[src/rtl/data_arith_extend_pipe_if.sv]
// Handshake bundle for data_arith_extend_pipe: packed input lanes with per-lane
// extend mode on the upstream side, packed result lanes on the downstream side.
interface data_arith_extend_pipe_if #(
    parameter int IN_W  = 16,
    parameter int OUT_W = 32,
    parameter int DEPTH = 2
);
    logic [DEPTH*IN_W-1:0]  in;
    logic [DEPTH-1:0]       in_sign;
    logic                   in_valid;
    logic                   in_ready;
    logic [DEPTH*OUT_W-1:0] out;
    logic                   out_valid;
    logic                   out_ready;

    modport master (
        output in, in_sign, in_valid, out_ready,
        input  in_ready, out, out_valid
    );

    modport slave (
        input  in, in_sign, in_valid, out_ready,
        output in_ready, out, out_valid
    );
endinterface

[src/rtl/data_arith_extend_pipe.sv]
// Elastic pipeline that sign/zero-extends (or truncates) each input lane to OUT_W
// on entry, then carries the results through STAGES valid/ready register slots.
module data_arith_extend_pipe #(
    parameter int IN_W   = 16,
    parameter int OUT_W  = 32,
    parameter int DEPTH  = 2,
    parameter int STAGES = 2
) (
    input logic                     clk,
    input logic                     rst,
    data_arith_extend_pipe_if.slave bus
);
    localparam int LW = DEPTH * OUT_W;

    logic [LW-1:0]     ext_data;
    logic [STAGES-1:0] valid_q;
    logic [STAGES-1:0] valid_d;
    logic [STAGES-1:0] adv;
    logic [LW-1:0]     data_q [STAGES];
    logic [LW-1:0]     data_d [STAGES];
    logic              slot0_room;
    logic              accept;

    for (genvar i = 0; i < DEPTH; i++) begin : g_lane
        if (OUT_W > IN_W) begin : g_ext
            assign ext_data[i*OUT_W +: OUT_W] =
                {{(OUT_W-IN_W){bus.in_sign[i] & bus.in[i*IN_W+IN_W-1]}}, bus.in[i*IN_W +: IN_W]};
        end else if (OUT_W == IN_W) begin : g_copy
            logic unused_sign;
            assign unused_sign = bus.in_sign[i];
            assign ext_data[i*OUT_W +: OUT_W] = bus.in[i*IN_W +: IN_W];
        end else begin : g_trunc
            // Truncation ignores the mode bit and the dropped upper bits.
            logic unused_bits;
            assign unused_bits = ^{bus.in_sign[i], bus.in[i*IN_W+OUT_W +: IN_W-OUT_W]};
            assign ext_data[i*OUT_W +: OUT_W] = bus.in[i*IN_W +: OUT_W];
        end
    end

    // Walk from the output back: a slot moves when the slot ahead has room this edge.
    always_comb begin
        logic room;
        room = bus.out_ready;
        adv  = '0;
        for (int k = STAGES - 1; k >= 0; k--) begin
            adv[k] = valid_q[k] & room;
            room   = ~valid_q[k] | adv[k];
        end
        slot0_room = room;
    end

    always_comb begin
        accept = bus.in_valid & slot0_room;
        for (int k = 0; k < STAGES; k++) begin
            valid_d[k] = valid_q[k] & ~adv[k];
            data_d[k]  = data_q[k];
        end
        if (accept) begin
            valid_d[0] = 1'b1;
            data_d[0]  = ext_data;
        end
        for (int k = 1; k < STAGES; k++) begin
            if (adv[k-1]) begin
                valid_d[k] = 1'b1;
                data_d[k]  = data_q[k-1];
            end
        end
    end

    always_ff @(posedge clk or posedge rst) begin
        if (rst) begin
            valid_q <= '0;
            for (int k = 0; k < STAGES; k++) data_q[k] <= '0;
        end else begin
            valid_q <= valid_d;
            for (int k = 0; k < STAGES; k++) data_q[k] <= data_d[k];
        end
    end

    assign bus.in_ready  = slot0_room;
    assign bus.out_valid = valid_q[STAGES-1];
    assign bus.out       = data_q[STAGES-1];
endmodule

[src/flat_wrapper.sv]
// flat-port wrapper written by rule: the top's interface ports become plain ports
module data_arith_extend_pipe_flat 
#(
    parameter int IN_W   = 16,
    parameter int OUT_W  = 32,
    parameter int DEPTH  = 2,
    parameter int STAGES = 2
)
  (clk, rst, bus_in, bus_in_sign, bus_in_valid, bus_out_ready, bus_in_ready, bus_out, bus_out_valid);
  data_arith_extend_pipe_if #(.IN_W(IN_W), .OUT_W(OUT_W), .DEPTH(DEPTH)) bus_i ();
  input logic clk;
  input logic rst;
  input wire logic [$bits(bus_i.in)-1:0] bus_in;
  input wire logic [$bits(bus_i.in_sign)-1:0] bus_in_sign;
  input wire logic [$bits(bus_i.in_valid)-1:0] bus_in_valid;
  input wire logic [$bits(bus_i.out_ready)-1:0] bus_out_ready;
  output wire logic [$bits(bus_i.in_ready)-1:0] bus_in_ready;
  output wire logic [$bits(bus_i.out)-1:0] bus_out;
  output wire logic [$bits(bus_i.out_valid)-1:0] bus_out_valid;
  assign bus_i.in = bus_in;
  assign bus_i.in_sign = bus_in_sign;
  assign bus_i.in_valid = bus_in_valid;
  assign bus_i.out_ready = bus_out_ready;
  assign bus_in_ready = bus_i.in_ready;
  assign bus_out = bus_i.out;
  assign bus_out_valid = bus_i.out_valid;
  data_arith_extend_pipe #(.IN_W(IN_W), .OUT_W(OUT_W), .DEPTH(DEPTH), .STAGES(STAGES)) u_core (.clk(clk), .rst(rst), .bus(bus_i));
endmodule
[config.mk]
export PLATFORM = ihp-sg13g2
export DESIGN_NAME = data_arith_extend_pipe_flat
export DESIGN_NICKNAME = d
export VERILOG_FILES = /design/src/rtl/data_arith_extend_pipe_if.sv /design/src/rtl/data_arith_extend_pipe.sv /design/src/flat_wrapper.sv
export SDC_FILE = /design/constraint.sdc
export NUM_CORES = 1
export LEC_CHECK = 0
export ABC_AREA = 1
export BUFFER_PORTS_ARGS = -buffer_cell sg13g2_buf_4
export CELL_PAD_IN_SITES_DETAIL_PLACEMENT = 2
export CELL_PAD_IN_SITES_GLOBAL_PLACEMENT = 2
export CORE_AREA = 18 18 175 139
export DETAILED_ROUTE_END_ITERATION = 16
export DIE_AREA = 0 0 193 157
export GPL_TIMING_DRIVEN = 0
export PLACE_DENSITY = 0.92
export SLEW_MARGIN = 20
export SYNTH_ARGS = -nofsm -noshare
export SYNTH_HDL_FRONTEND = slang
export SYNTH_SLANG_ARGS = --single-unit
[constraint.sdc]
create_clock -name clk -period 1.9 [get_ports clk]
set_input_delay 0.285 -clock clk [delete_from_list [all_inputs] [get_ports clk]]
set_output_delay 0.285 -clock clk [all_outputs]
set_load 0.01 [all_outputs]
[ihp-sg13g2_excerpts/config.mk]
# Some lines of ihp-sg13g2/config.mk
# A value set with ?= is a default, which the design's own settings replace.
export DONT_USE_CELLS += \
sg13g2_lgcp_1 \
sg13g2_sighold \
sg13g2_slgcp_1 \
sg13g2_dfrbp_2
export MIN_ROUTING_LAYER    ?= Metal2
export MAX_ROUTING_LAYER    ?= Metal5
[ihp-sg13g2_excerpts/tech.lef]
# Some lines of ihp-sg13g2/lef/sg13g2_tech.lef
LAYER Metal2
  TYPE ROUTING ;
  DIRECTION VERTICAL ;
  PITCH 0.48 ;
  WIDTH 0.20 ;
END Metal2
LAYER Metal3
  TYPE ROUTING ;
  DIRECTION HORIZONTAL ;
  PITCH 0.42 ;
  WIDTH 0.20 ;
END Metal3
LAYER Metal4
  TYPE ROUTING ;
  DIRECTION VERTICAL ;
  PITCH 0.48 ;
  WIDTH 0.20 ;
END Metal4
LAYER Metal5
  TYPE ROUTING ;
  DIRECTION HORIZONTAL ;
  PITCH 0.42 ;
  WIDTH 0.20 ;
END Metal5
# Some lines of ihp-sg13g2/lef/sg13g2_stdcell.lef
SITE CoreSite
  CLASS CORE ;
  SIZE 0.48 BY 3.78 ;
END CoreSite
[ihp-sg13g2_excerpts/setRC.tcl]
# Some lines of ihp-sg13g2/setRC.tcl
# kohm/um and pF/um, for estimates until the routed wires are extracted.
set_layer_rc -layer Metal2 -resistance 2.53519E-03 -capacitance 1.69121E-04
set_layer_rc -layer Metal3 -resistance 1.54329E-03 -capacitance 1.82832E-04
set_layer_rc -layer Metal4 -resistance 6.31424E-04 -capacitance 1.66454E-04
set_layer_rc -layer Metal5 -resistance 6.84051E-04 -capacitance 8.57431E-05
set_wire_rc -signal -resistance 2.07259E-03 -capacitance 1.73072E-04
set_wire_rc -clock -resistance 2.48603E-03 -capacitance 1.44812E-04
[ihp-sg13g2_excerpts/cells.lib]
/* An excerpt, not the whole library; the values are those that the flow read. Cells: for some kinds
   of gate, the type with the most total area after synthesis of the first run. Some cells of the
   worst setup path after layout of the first run are included. Delay tables are given for some arcs
   of that path, cut to the rows and columns near its slews and loads. Other cells, attributes and
   tables are omitted. */
/* ihp-sg13g2/lib/sg13g2_stdcell_typ_1p20V_25C.lib */
library (sg13g2_stdcell_typ_1p20V_25C) {
  delay_model : table_lookup;
  capacitive_load_unit (1,pf);
  leakage_power_unit : "1pW";
  time_unit : "1ns";
  voltage_unit : "1V";
  input_threshold_pct_fall : 50;
  input_threshold_pct_rise : 50;
  nom_temperature : 25;
  nom_voltage : 1.2;
  output_threshold_pct_fall : 50;
  output_threshold_pct_rise : 50;
  slew_lower_threshold_pct_fall : 20;
  slew_lower_threshold_pct_rise : 20;
  slew_upper_threshold_pct_fall : 80;
  slew_upper_threshold_pct_rise : 80;
  operating_conditions (sg13g2_stdcell_typ_1p20V_25C) {
    process : 1;
    temperature : 25;
    voltage : 1.2;
  }
  lu_table_template (TIMING_DELAY_7x7ds1) {
    variable_1 : input_net_transition;
    variable_2 : total_output_net_capacitance;
  }
  cell (sg13g2_buf_1) {
    area : 7.2576;
    cell_leakage_power : 110.317;
    pin (X) {
      direction : "output";
      function : "A";
      timing () {
        related_pin : "A";
        timing_sense : positive_unate;
        timing_type : combinational;
        cell_rise (TIMING_DELAY_7x7ds1) {
          index_1 ("0.0186, 0.0966");
          index_2 ("0.0234, 0.039, 0.0648, 0.108");
          values ( \
            "0.115315, 0.158891, 0.230819, 0.350969", \
            "0.149228, 0.192875, 0.26469, 0.385024" \
          );
        }
      }
    }
    pin (A) {
      direction : "input";
      capacitance : 0.00226339;
    }
  }
  cell (sg13g2_buf_8) {
    area : 23.5872;
    pin (X) {
      direction : "output";
      function : "A";
      timing () {
        related_pin : "A";
        timing_sense : positive_unate;
        timing_type : combinational;
        cell_rise (TIMING_DELAY_7x7ds1) {
          index_1 ("0.0186, 0.0966");
          index_2 ("0.001, 0.1872");
          values ( \
            "0.0558704, 0.128711", \
            "0.0936785, 0.167695" \
          );
        }
      }
    }
    pin (A) {
      direction : "input";
      capacitance : 0.00856578;
    }
  }
  cell (sg13g2_dfrbpq_1) {
    area : 48.9888;
    cell_leakage_power : 510.516;
    pin (Q) {
      direction : "output";
      function : "IQ";
      timing () {
        related_pin : "CLK";
        timing_sense : non_unate;
        timing_type : rising_edge;
        cell_fall (TIMING_DELAY_7x7ds1) {
          index_1 ("0.0186, 0.0966");
          index_2 ("0.001, 0.0234, 0.039");
          values ( \
            "0.154285, 0.209118, 0.243731", \
            "0.191894, 0.246853, 0.281603" \
          );
        }
      }
    }
    pin (CLK) {
      direction : "input";
      capacitance : 0.00276968;
    }
    pin (D) {
      direction : "input";
      capacitance : 0.00141962;
    }
    pin (RESET_B) {
      direction : "input";
      capacitance : 0.00508666;
    }
    ff (IQ,IQN) {
      clear : "RESET_B'";
      clocked_on : "CLK";
      next_state : "D";
    }
  }
  cell (sg13g2_nand2_2) {
    area : 10.8864;
    cell_leakage_power : 160.595;
    pin (Y) {
      direction : "output";
      function : "!(A*B)";
    }
    pin (A) {
      direction : "input";
      capacitance : 0.00559162;
    }
    pin (B) {
      direction : "input";
      capacitance : 0.00571313;
    }
  }
  cell (sg13g2_nand3_1) {
    area : 9.072;
    pin (Y) {
      direction : "output";
      function : "!(A*B*C)";
      timing () {
        related_pin : "C";
        timing_sense : negative_unate;
        timing_type : combinational;
        cell_rise (TIMING_DELAY_7x7ds1) {
          index_1 ("0.0186, 0.0966, 0.174");
          index_2 ("0.001, 0.0234, 0.039");
          values ( \
            "0.0313866, 0.0958941, 0.139441", \
            "0.0617536, 0.139592, 0.184045", \
            "0.0792797, 0.175198, 0.224006" \
          );
        }
      }
    }
    pin (A) {
      direction : "input";
      capacitance : 0.00287977;
    }
    pin (B) {
      direction : "input";
      capacitance : 0.00300949;
    }
    pin (C) {
      direction : "input";
      capacitance : 0.00297917;
    }
  }
}
Use of the excerpt's cells after synthesis of the first run
{"cell_type": "dfrbpq_1", "count": 70, "area_um2": 3429.2}
{"cell_type": "nand2_2", "count": 62, "area_um2": 675.0}
{"cell_type": "buf_1", "count": 73, "area_um2": 529.8}
{"cell_type": "nand3_1", "count": 35, "area_um2": 317.5}
{"cell_type": "buf_8", "count": 4, "area_um2": 94.3}
{"cell_type": "types not in the excerpt (7)", "count": 124, "area_um2": 927.2}
{"cell_type": "all cells", "count": 368, "area_um2": 5973.0}

Slew, load and delay along the final worst setup path of the first run
Loads are pin plus wire capacitance. Wire resistance can move a delay away from a plain table lookup.
{"block": "layout_path_start", "kind": "register to output", "launch_clk_at_ns": 0.2885}
{"cell_type": "dfrbpq_1", "arc": "CLK -> Q", "edges": "rise -> fall", "input_wire_delay_ns": 0.0000, "in_slew_ns": 0.0273, "load_pF": 0.0171, "arc_delay_ns": 0.1979, "t_out_ns": 0.4864}
{"cell_type": "nand3_1", "arc": "C -> Y", "edges": "fall -> rise", "input_wire_delay_ns": 0.0002, "in_slew_ns": 0.0605, "load_pF": 0.0093, "arc_delay_ns": 0.0743, "t_out_ns": 0.5608}
{"cell_type": "buf_8", "arc": "A -> X", "edges": "rise -> rise", "input_wire_delay_ns": 0.0000, "in_slew_ns": 0.0621, "load_pF": 0.0204, "arc_delay_ns": 0.0846, "t_out_ns": 0.6454}
{"cell_type": "buf_1", "arc": "A -> X", "edges": "rise -> rise", "input_wire_delay_ns": 0.0001, "in_slew_ns": 0.0253, "load_pF": 0.0433, "arc_delay_ns": 0.1737, "t_out_ns": 0.8192}
{"cell_type": "buf_2", "arc": "A -> X", "edges": "rise -> rise", "input_wire_delay_ns": 0.0001, "in_slew_ns": 0.1814, "load_pF": 0.0186, "arc_delay_ns": 0.1474, "t_out_ns": 0.9667}
{"cell_type": "buf_1", "arc": "A -> X", "edges": "rise -> rise", "input_wire_delay_ns": 0.0003, "in_slew_ns": 0.0530, "load_pF": 0.0447, "arc_delay_ns": 0.1892, "t_out_ns": 1.1562}
{"cell_type": "buf_4", "arc": "A -> X", "edges": "rise -> rise", "input_wire_delay_ns": 0.0012, "in_slew_ns": 0.1871, "load_pF": 0.0136, "arc_delay_ns": 0.1566, "t_out_ns": 1.3140}
{"block": "layout_capture", "arrival_ns": 1.3142, "required_ns": 1.6150, "setup_slack_ns": 0.3008}

==> results of run 1 <==
-- flip-flops by register name, summed over array words and instances, names as in the netlist --
| name | count |
|---|---|
| u_core.bus.out | 34 |
| u_core.data_q | 34 |
| u_core.valid_q | 2 |
-- cells in the final DEF (no fill, tap or decap), drive strengths merged --
| cell | n |
|---|---|
| dfrbpq | 70 |
| o21ai | 34 |
| buf | 234 |
| nand2 | 107 |
| inv | 48 |
| nand2b | 2 |
| nand3 | 35 |
-- per-layer routing --
| layer | wire length (µm) | GRT usage, % | up-vias |
|---|---|---|---|
| Metal1 | - | - | 1456 |
| Metal2 | 8670 | 18.5 | 1202 |
| Metal3 | 6430 | 10.7 | 16 |
| Metal4 | 49 | 0 | 0 |
| Metal5 | 0 | 0 | - |
-- metrics by stage --
stage | hold slack, ns | total power, mW
2_1_floorplan | 0.266 | 2.74
3_3_place_gp | 0.275 | 3.16
3_5_place_dp | 0.279 | 3.23
4_1_cts | 0.157 | 5.05
5_1_grt | 0.153 | 5.20
6_report | 0.168 | 5.00
-- power groups by stage --
stage          clock network (mW)  logic (mW)  registers [mW]
3_5_place_dp                    0       0.845            2.38
4_1_cts                      1.83       0.856            2.37
6_report                     1.80       0.833            2.37
5_1_grt                      1.89       0.923            2.39
2_1_floorplan                   0       0.379            2.36
3_3_place_gp                    0       0.775            2.39
-- logic make-up after synthesis --
group,after synthesis,synth area share [%]
AND/OR/NAND/NOR,144,22.4
AO/OA/AOI/OAI,34,5.16
buffers and inverters,120,15.0
flip-flops,70,57.4
-- final cells by class --
| type | count | area share, % |
|---|---|---|
| Clock buffer | 17 | 8.82 |
| Clock inverter | 10 | 0.641 |
| Timing Repair Buffer | 135 | 20.2 |
| Multi-Input combinational cell | 178 | 19.4 |
| Inverter | 38 | 2.50 |
| Sequential cell | 70 | 40.4 |
| Buffer | 82 | 8.07 |
-- worst min-delay path, stage by stage --
cell and delay, ns:
buf_4 0.06, nand3_1 0.04, nand2_1 0.04
-- path summary, 6_finish.rpt --
path	cells after the start	startpoint	to
setup / recovery	6	u_core.valid_q[1]	bus_in_ready
hold / removal	3	bus_in[21]	u_core.data_q[101]
setup reg to reg	8	u_core.valid_q[1]	u_core.data_q[78]
hold reg to reg	2	u_core.data_q[64]	u_core.data_q[64]
max in group asynchronous	6	rst	u_core.bus.out[42]
min in group asynchronous	3	rst	u_core.bus.out[40]
==> reports/qor.csv, run 1 <==
stage,metric,value,unit
layout,share of cells above drive strength 1,36.0,%
global_route,first-pass GRT wire length,23300,µm
synth,Mapped Cells,368,
routing,Vias/cell,5.05,
setup_path,critical path arrival,1.31,ns
setup_path,"Req. time, crit path",1.62,ns
setup_path,WS Path Type,reg -> out,
setup_path,element type at the critical path start,register,
floorplanning,Die Height,157,µm
global_route,grt ovf,0,
timing,fin crit period,1.60,ns
clock_tree,CTS root buf,buf_8,
setup_path,"critical path, cell by cell",nand3_1 > buf_8 > buf_1 > buf_2 > buf_1 > buf_4,
clock_tree,later-pin clock latency in the skew report,0.29,ns
routing,DRC,0,
setup_path,crit end category,primary output,
synth,syn avg cell area,16.2,µm²
clock_tree,cts bufs inserted,17,
floorplanning,Die ar.,0.0303,mm²
place,dpl hpwl,12000,µm
hold_path,HP Class,in -> reg,
clock_tree,hold_buf cts,0,
synth,Yosys reg bits,70,
outcome,failing checks,fanout limit,
layout,fin cells,530,
global_route,vias in the first global route,3058,
timing,Slew @ Worst Pin,0.276,ns
synth,most numerous cell in the Yosys netlist,buf_1,
power_and_ir_drop,pwr dens,589,mW/mm²
timing,max-slew violations,0,
synth,commonest cells in the netlist,"73 x buf_1, 70 x dfrbpq_1, 62 x nand2_2",
layout,Storage cell area,0.00343,mm²
power_and_ir_drop,Leakage,681,nW
timing,RSZ-0062 raised after global routing,false,
power_and_ir_drop,Sequential Power Share,47.3,%
layout,# fillers,1164,
setup_path,"delay-heaviest family, CP",buffers and inverters,
floorplanning,Row Count,31,
power_and_ir_drop,combinational share of power,16.6,%
synth,cell accounting for the most synthesized area,dfrbpq_1,
layout,synth-to-layout area growth,42.3,%
synth,syn_nets,406,
routing,routed vias,2674,
routing,drt initial violations,84,
layout,fin util,46.3,%
timing,fraction of the cycle the final worst path needs,84.2,%
layout,Multi-input gate area,0.00165,mm²
place,placed cell area,0.00769,mm²
clock_tree,Clock Sink Count,70,
clock_tree,Post-CTS Setup Repair Bufs,0,
synth,Syn Std Cell Area,0.00597,mm²
place,final RePlAce weighted congestion,0.506,
synth,Synth Warn #,1,
timing,worst setup margin,0.301,ns
synth,library cells used by synthesis,12,
timing,relative slew slack,89.0,%
setup_path,WP buf/inv,5,
outcome,status,finished with violations,
setup_path,Worst path max stage delay,0.20,ns
setup_path,crit-path max FO,8,
floorplanning,Tap Cells,0,
setup_path,Critical Path Most Common Cell,buf_1,
synth,post-synth top area share,57.4,%
global_route,largest net degree at the start of global routing,17,
power_and_ir_drop,Sw Ratio,20.0,%
floorplanning,core area,0.0183,mm²
synth,largest cells by area after synthesis,"dfrbpq_1 57%, nand2_2 11%, buf_1 8.9%",
place,PortBufs,102,
clock_tree,cts repair resizes,0,
timing,max-fanout violation count,1,
clock_tree,CTS tree,done,
layout,Inserted Diodes,0,
routing,routed len/inst,28.6,µm
global_route,initial antenna violation count,0,
place,placed insts,503,
power_and_ir_drop,Sw Pwr,1.00,mW
power_and_ir_drop,Clk pwr share,36.0,%
floorplanning,Die X-Extent,193,µm
timing,Sum Neg Setup Slack,0,ns
place,pre-CTS WS,0.364,ns
setup_path,FF-to-FF setup slack,0.53,ns
floorplanning,Top Ports,104,
layout,Final #Nets,560,
timing,Final Setup Violations,0,
layout,final instance area,0.00850,mm²
clock_tree,CTS clock-pin slew for the worst setup and hold paths,0.03,ns
global_route,GRT Util Overall,7.07,%
power_and_ir_drop,Internal,4.00,mW
clock_tree,H-tree level count,4,
setup_path,slowest CP cell,dfrbpq_1,
timing,Final Hold Viols,0,
routing,TritonRoute pass-1 iters,4,
timing,skew final,0.00501,ns
routing,Final ANT Viol Nets,0,
synth,dominant synthesized flop cell,dfrbpq_1,
clock_tree,clk buf depth,2,
routing,Routed WL,15100,µm
floorplanning,Starting Density,32.6,%
synth,"Seq/Total Area, Yosys",57.4,%
timing,Highest Clock Rate,625,MHz
flow_run,max_cap viols,0,
power_and_ir_drop,Worst IR Drop VDD,0.00842,V
(Power assumes the default switching activity.)
==> run 2: changes to the inputs <==
- clock period: 1.9 -> 1.6 ns (I/O delays scaled with it)
==> reports/qor.csv, run 2 (synthesized netlist as in run 1, its figures left out) <==
stage,metric,value,unit
setup_path,crit-path max FO,8,
timing,Sum Neg Setup Slack,0,ns
layout,# fillers,1177,
setup_path,crit end category,primary output,
power_and_ir_drop,combinational share of power,16.6,%
timing,skew final,0.00527,ns
hold_path,HP Class,in -> reg,
power_and_ir_drop,Leakage,678,nW
routing,routed wl Metal3,6390,µm
routing,Vias/cell,5.04,
timing,fin crit period,1.43,ns
setup_path,critical path arrival,1.19,ns
routing,routed vias,2669,
setup_path,element type at the critical path start,register,
routing,drt initial violations,97,
global_route,grt ovf,0,
clock_tree,later-pin clock latency in the skew report,0.29,ns
global_route,first-pass GRT wire length,22900,µm
clock_tree,Clock Sink Count,70,
timing,max-slew violations,0,
power_and_ir_drop,Sw Ratio,19.9,%
timing,fraction of the cycle the final worst path needs,89.3,%
setup_path,WS Path Type,reg -> out,
setup_path,"Req. time, crit path",1.36,ns
layout,share of cells above drive strength 1,36.6,%
flow_run,max_cap viols,0,
clock_tree,cts bufs inserted,17,
clock_tree,H-tree level count,4,
layout,synth-to-layout area growth,42.3,%
floorplanning,Starting Density,32.6,%
place,PortBufs,102,
global_route,initial antenna violation count,0,
power_and_ir_drop,Sequential Power Share,47.3,%
place,placed cell area,0.00769,mm²
clock_tree,CTS tree,done,
floorplanning,Top Ports,104,
routing,Routed WL,14800,µm
timing,relative slew slack,87.9,%
power_and_ir_drop,pwr dens,698,mW/mm²
clock_tree,clk buf depth,2,
place,dpl hpwl,12000,µm
global_route,vias in the first global route,3046,
layout,"commonest non-fill, non-tap cell in the layout",buf_4,
floorplanning,Tap Cells,0,
routing,Metal4 wire len,74,µm
timing,Final Setup Violations,0,
routing,Final ANT Viol Nets,0,
floorplanning,Die Height,157,µm
power_and_ir_drop,Worst IR Drop VDD,0.0155,V
floorplanning,Die X-Extent,193,µm
timing,RSZ-0062 raised after global routing,false,
setup_path,Critical Path Most Common Cell,buf_2,
layout,Inserted Diodes,0,
clock_tree,CTS root buf,buf_8,
layout,Final #Nets,560,
layout,"commonest cells after routing, fill and taps aside","105 x buf_4, 104 x buf_1, 70 x dfrbpq_1, 62 x nand2_2, 46 x inv_1",
clock_tree,CTS clock-pin slew for the worst setup and hold paths,0.03,ns
routing,TritonRoute pass-1 iters,5,
timing,Slew @ Worst Pin,0.303,ns
global_route,largest net degree at the start of global routing,17,
timing,Final Hold Viols,0,
layout,final instance area,0.00850,mm²
power_and_ir_drop,Sw Pwr,1.18,mW
floorplanning,core area,0.0183,mm²
timing,max-fanout violation count,1,
outcome,failing checks,fanout limit,
layout,Multi-input gate area,0.00165,mm²
place,final RePlAce weighted congestion,0.509,
routing,DRC,0,
routing,wl on Metal2,8310,µm
routing,routed len/inst,27.9,µm
setup_path,"critical path, cell by cell",nand3_1 > buf_8 > buf_2 > buf_2 > buf_2 > buf_4,
setup_path,slowest CP cell,dfrbpq_1,
power_and_ir_drop,Internal,4.75,mW
setup_path,Worst path max stage delay,0.20,ns
global_route,GRT Util Overall,6.89,%
floorplanning,Row Count,31,
timing,Highest Clock Rate,700,MHz
layout,Storage cell area,0.00343,mm²
floorplanning,Die ar.,0.0303,mm²
setup_path,WP buf/inv,5,
clock_tree,Post-CTS Setup Repair Bufs,0,
outcome,status,finished with violations,
power_and_ir_drop,Clk pwr share,36.1,%
setup_path,"delay-heaviest family, CP",buffers and inverters,
## run 2: worst min-delay path: cells and delay by family
kind | cells | cell delay [ns]
buffers and inverters | 1 | 0.06
and+or+nand+nor | 2 | 0.08
## run 2: cell type report
class                   count  area share [%]
flip-flops and latches     70            40.3
multi-input cells         178            19.4
inverters                  38            2.52
repair buffers            135            20.3
clock buffers              17            8.81
plain buffers              82            8.07
clock inverters            10           0.640
## run 2: final timing paths
| path | startpoint | to | slack [ns] | cells after the start |
|---|---|---|---|---|
| min in group asynchronous | rst | u_core.data_q[101] | 0.37 | 3 |
| min | bus_in[16] | u_core.data_q[96] | 0.13 | 3 |
| max | u_core.valid_q[0] | bus_in_ready | 0.17 | 6 |
| min reg2reg | u_core.data_q[104] | u_core.data_q[104] | 0.28 | 2 |
| max in group asynchronous | rst | u_core.bus.out[6] | 0.64 | 5 |
| max reg2reg | u_core.valid_q[0] | u_core.data_q[108] | 0.27 | 8 |
## run 2: metal layers
metal	part of all wire (%)	GRT usage [%]	vias up
Metal2	56	17.5	1202
Metal3	43	10.9	15
Metal1	-	-	1450
Metal4	0.50	0	2
Metal5	0.034	0	-
## run 2: stage by stage
step           setup WS [ns]  total power [mW]  hold WS (ns)  utilization [%]  instances
4_1_cts               0.0109              6.00         0.110             46.3        530
5_1_grt               0.0666              6.17         0.111             46.4        530
3_3_place_gp           0.218              3.75         0.275             40.7        470
6_report               0.171              5.94         0.127             46.4        530
2_1_floorplan          0.545              3.25         0.266                -        368
3_5_place_dp           0.134              3.83         0.278             42.0        503
## run 2: power groups by stage
stage / clock [mW] / sequential (mW) / combinational [mW]
floorplan: 0 / 2.80 / 0.451
global placement: 0 / 2.83 / 0.920
detailed placement: 0 / 2.83 / 1.00
CTS: 2.18 / 2.81 / 1.01
global route: 2.25 / 2.83 / 1.09
finish: 2.14 / 2.81 / 0.984
## run 2: repair_timing
action	CTS	global route
gates resized for setup	0	2
setup endpoints to repair	0	1
hold buffers	0	0
==> run 3: changes to the inputs <==
- CORE_AREA: 18 18 175 139 -> 22 22 172 138
- DIE_AREA: 0 0 193 157 -> 0 0 194 160
- GPL_TIMING_DRIVEN: 0 -> not set
- PLACE_DENSITY: 0.92 -> 0.95
- clock period: 1.6 -> 1.68 ns (I/O delays scaled with it)
==> reports/qor.csv, run 3 (synthesized netlist as in run 1, its figures left out) <==
stage,metric,value,unit
routing,DRC,0,
layout,synth-to-layout area growth,32.2,%
global_route,grt ovf,0,
clock_tree,Clock Sink Count,70,
layout,fin util,46.5,%
floorplanning,Starting Density,35.2,%
clock_tree,Post-CTS Setup Repair Bufs,0,
power_and_ir_drop,pwr dens,699,mW/mm²
timing,relative slew slack,89.2,%
outcome,failing checks,fanout limit,
power_and_ir_drop,Leakage,625,nW
timing,Final Hold Viols,0,
clock_tree,H-tree level count,4,
layout,"commonest non-fill, non-tap cell in the layout",buf_4,
timing,Sum Neg Setup Slack,0,ns
timing,max-fanout violation count,1,
clock_tree,clk buf depth,2,
routing,TritonRoute pass-1 iters,4,
routing,routed len/inst,30.0,µm
setup_path,crit-path max FO,7,
layout,# fillers,1083,
clock_tree,CTS tree,done,
floorplanning,Die Height,160,µm
floorplanning,Top Ports,104,
routing,Routed WL,13700,µm
setup_path,critical path arrival,1.10,ns
setup_path,"critical path, cell by cell",nand3_1 > buf_1 > buf_4,
setup_path,Worst path max stage delay,0.26,ns
timing,WHS,0.137,ns
timing,max-slew violations,0,
clock_tree,cts bufs inserted,17,
place,dpl hpwl,10800,µm
layout,Inserted Diodes,0,
power_and_ir_drop,Worst IR Drop VDD,0.00884,V
routing,Metal4 wire len,108,µm
place,final RePlAce weighted congestion,0.522,
clock_tree,hold_buf cts,0,
flow_run,max_cap viols,0,
setup_path,slowest CP cell,nand3_1,
routing,Vias/cell,5.21,
setup_path,RR Startpoint,u_core.valid_q[0],
setup_path,critical path capture point,bus_in_ready,
global_route,initial antenna violation count,0,
routing,routed wl Metal3,5440,µm
floorplanning,Row Count,30,
layout,share of cells above drive strength 1,40.4,%
global_route,first-pass GRT wire length,21300,µm
global_route,largest net degree at the start of global routing,17,
clock_tree,CTS clock-pin slew for the worst setup and hold paths,0.03,ns
floorplanning,Tap Cells,0,
setup_path,WS Path Type,reg -> out,
timing,RSZ-0062 raised after global routing,false,
power_and_ir_drop,Total Power,5.52,mW
hold_path,HP Class,in -> reg,
timing,skew final,0.00421,ns
setup_path,Reg2Reg Depth,5,
routing,Final ANT Viol Nets,0,
setup_path,"Req. time, crit path",1.43,ns
setup_path,reg2reg end,u_core.data_q[71],
global_route,vias in the first global route,2716,
layout,Final #Nets,488,
clock_tree,later-pin clock latency in the skew report,0.29,ns
clock_tree,CTS root buf,buf_8,
setup_path,FF-to-FF setup slack,0.47,ns
routing,drt initial violations,107,
floorplanning,Die ar.,0.0310,mm²
timing,Slew @ Worst Pin,0.271,ns
setup_path,crit path from,u_core.valid_q[0],
setup_path,element type at the critical path start,register,
setup_path,crit end category,primary output,
layout,"commonest cells after routing, fill and taps aside","103 x buf_4, 70 x dfrbpq_1, 62 x nand2_2, 46 x inv_1, 45 x nand2_1",
routing,routed vias,2385,
place,PortBufs,103,
timing,fin crit period,1.35,ns
timing,Highest Clock Rate,739,MHz
floorplanning,core area,0.0170,mm²
floorplanning,Die X-Extent,194,µm
outcome,status,finished with violations,
clock_tree,cts repair resizes,0,
timing,fraction of the cycle the final worst path needs,80.5,%
routing,wl on Metal2,8180,µm
timing,Final Setup Violations,0,
global_route,GRT Util Overall,6.26,%
run 3: metal layers:
layer	track usage, %	part of all wire (%)
Metal5	0	0
Metal4	0	0.79
Metal3	8.81	40
Metal2	17.1	60
run 3: where the power goes:
| group | internal, mW | switching [mW] |
|---|---|---|
| registers | 2.58 | 0.114 |
| clock network | 1.44 | 0.596 |
| logic | 0.410 | 0.379 |
| total | 4.43 | 1.09 |
run 3: worst min-delay path by stage:
stage | from | to | slack, ns | cells after the start
6_report | bus_in[21] | u_core.data_q[101] | 0.14 | 3
5_1_grt | bus_in[20] | u_core.data_q[100] | 0.12 | 3
4_1_cts | bus_in[21] | u_core.data_q[101] | 0.12 | 3
3_5_place_dp | u_core.data_q[107] | u_core.data_q[107] | 0.28 | 2
3_3_place_gp | u_core.data_q[99] | u_core.data_q[99] | 0.28 | 2
2_1_floorplan | u_core.bus.out[10] | u_core.bus.out[10] | 0.27 | 2
run 3: worst max-delay path, delay by kind of cell, from the launching register on:
kind	cells	cell delay [ns]
buffers and inverters	2	0.33
AND/OR/NAND/NOR	1	0.26
flip-flops	1	0.21
run 3: through the flow:
step	instances	area, µm²	setup WS [ns]
after floorplan	368	5970	0.613
after global placement	431	7090	0.476
after detailed placement	431	7090	0.364
after CTS	458	7890	0.291
after global routing	458	7890	0.220
final	458	7890	0.327
run 3: area by class of cell:
class,instances,area [µm²],area share [%]
Clock inverter,10,54.4,0.689
Clock buffer,17,749,9.49
Sequential cell,70,3430,43.4
Inverter,38,214,2.71
Timing Repair Buffer,145,1800,22.8
Multi-Input combinational cell,178,1650,20.8
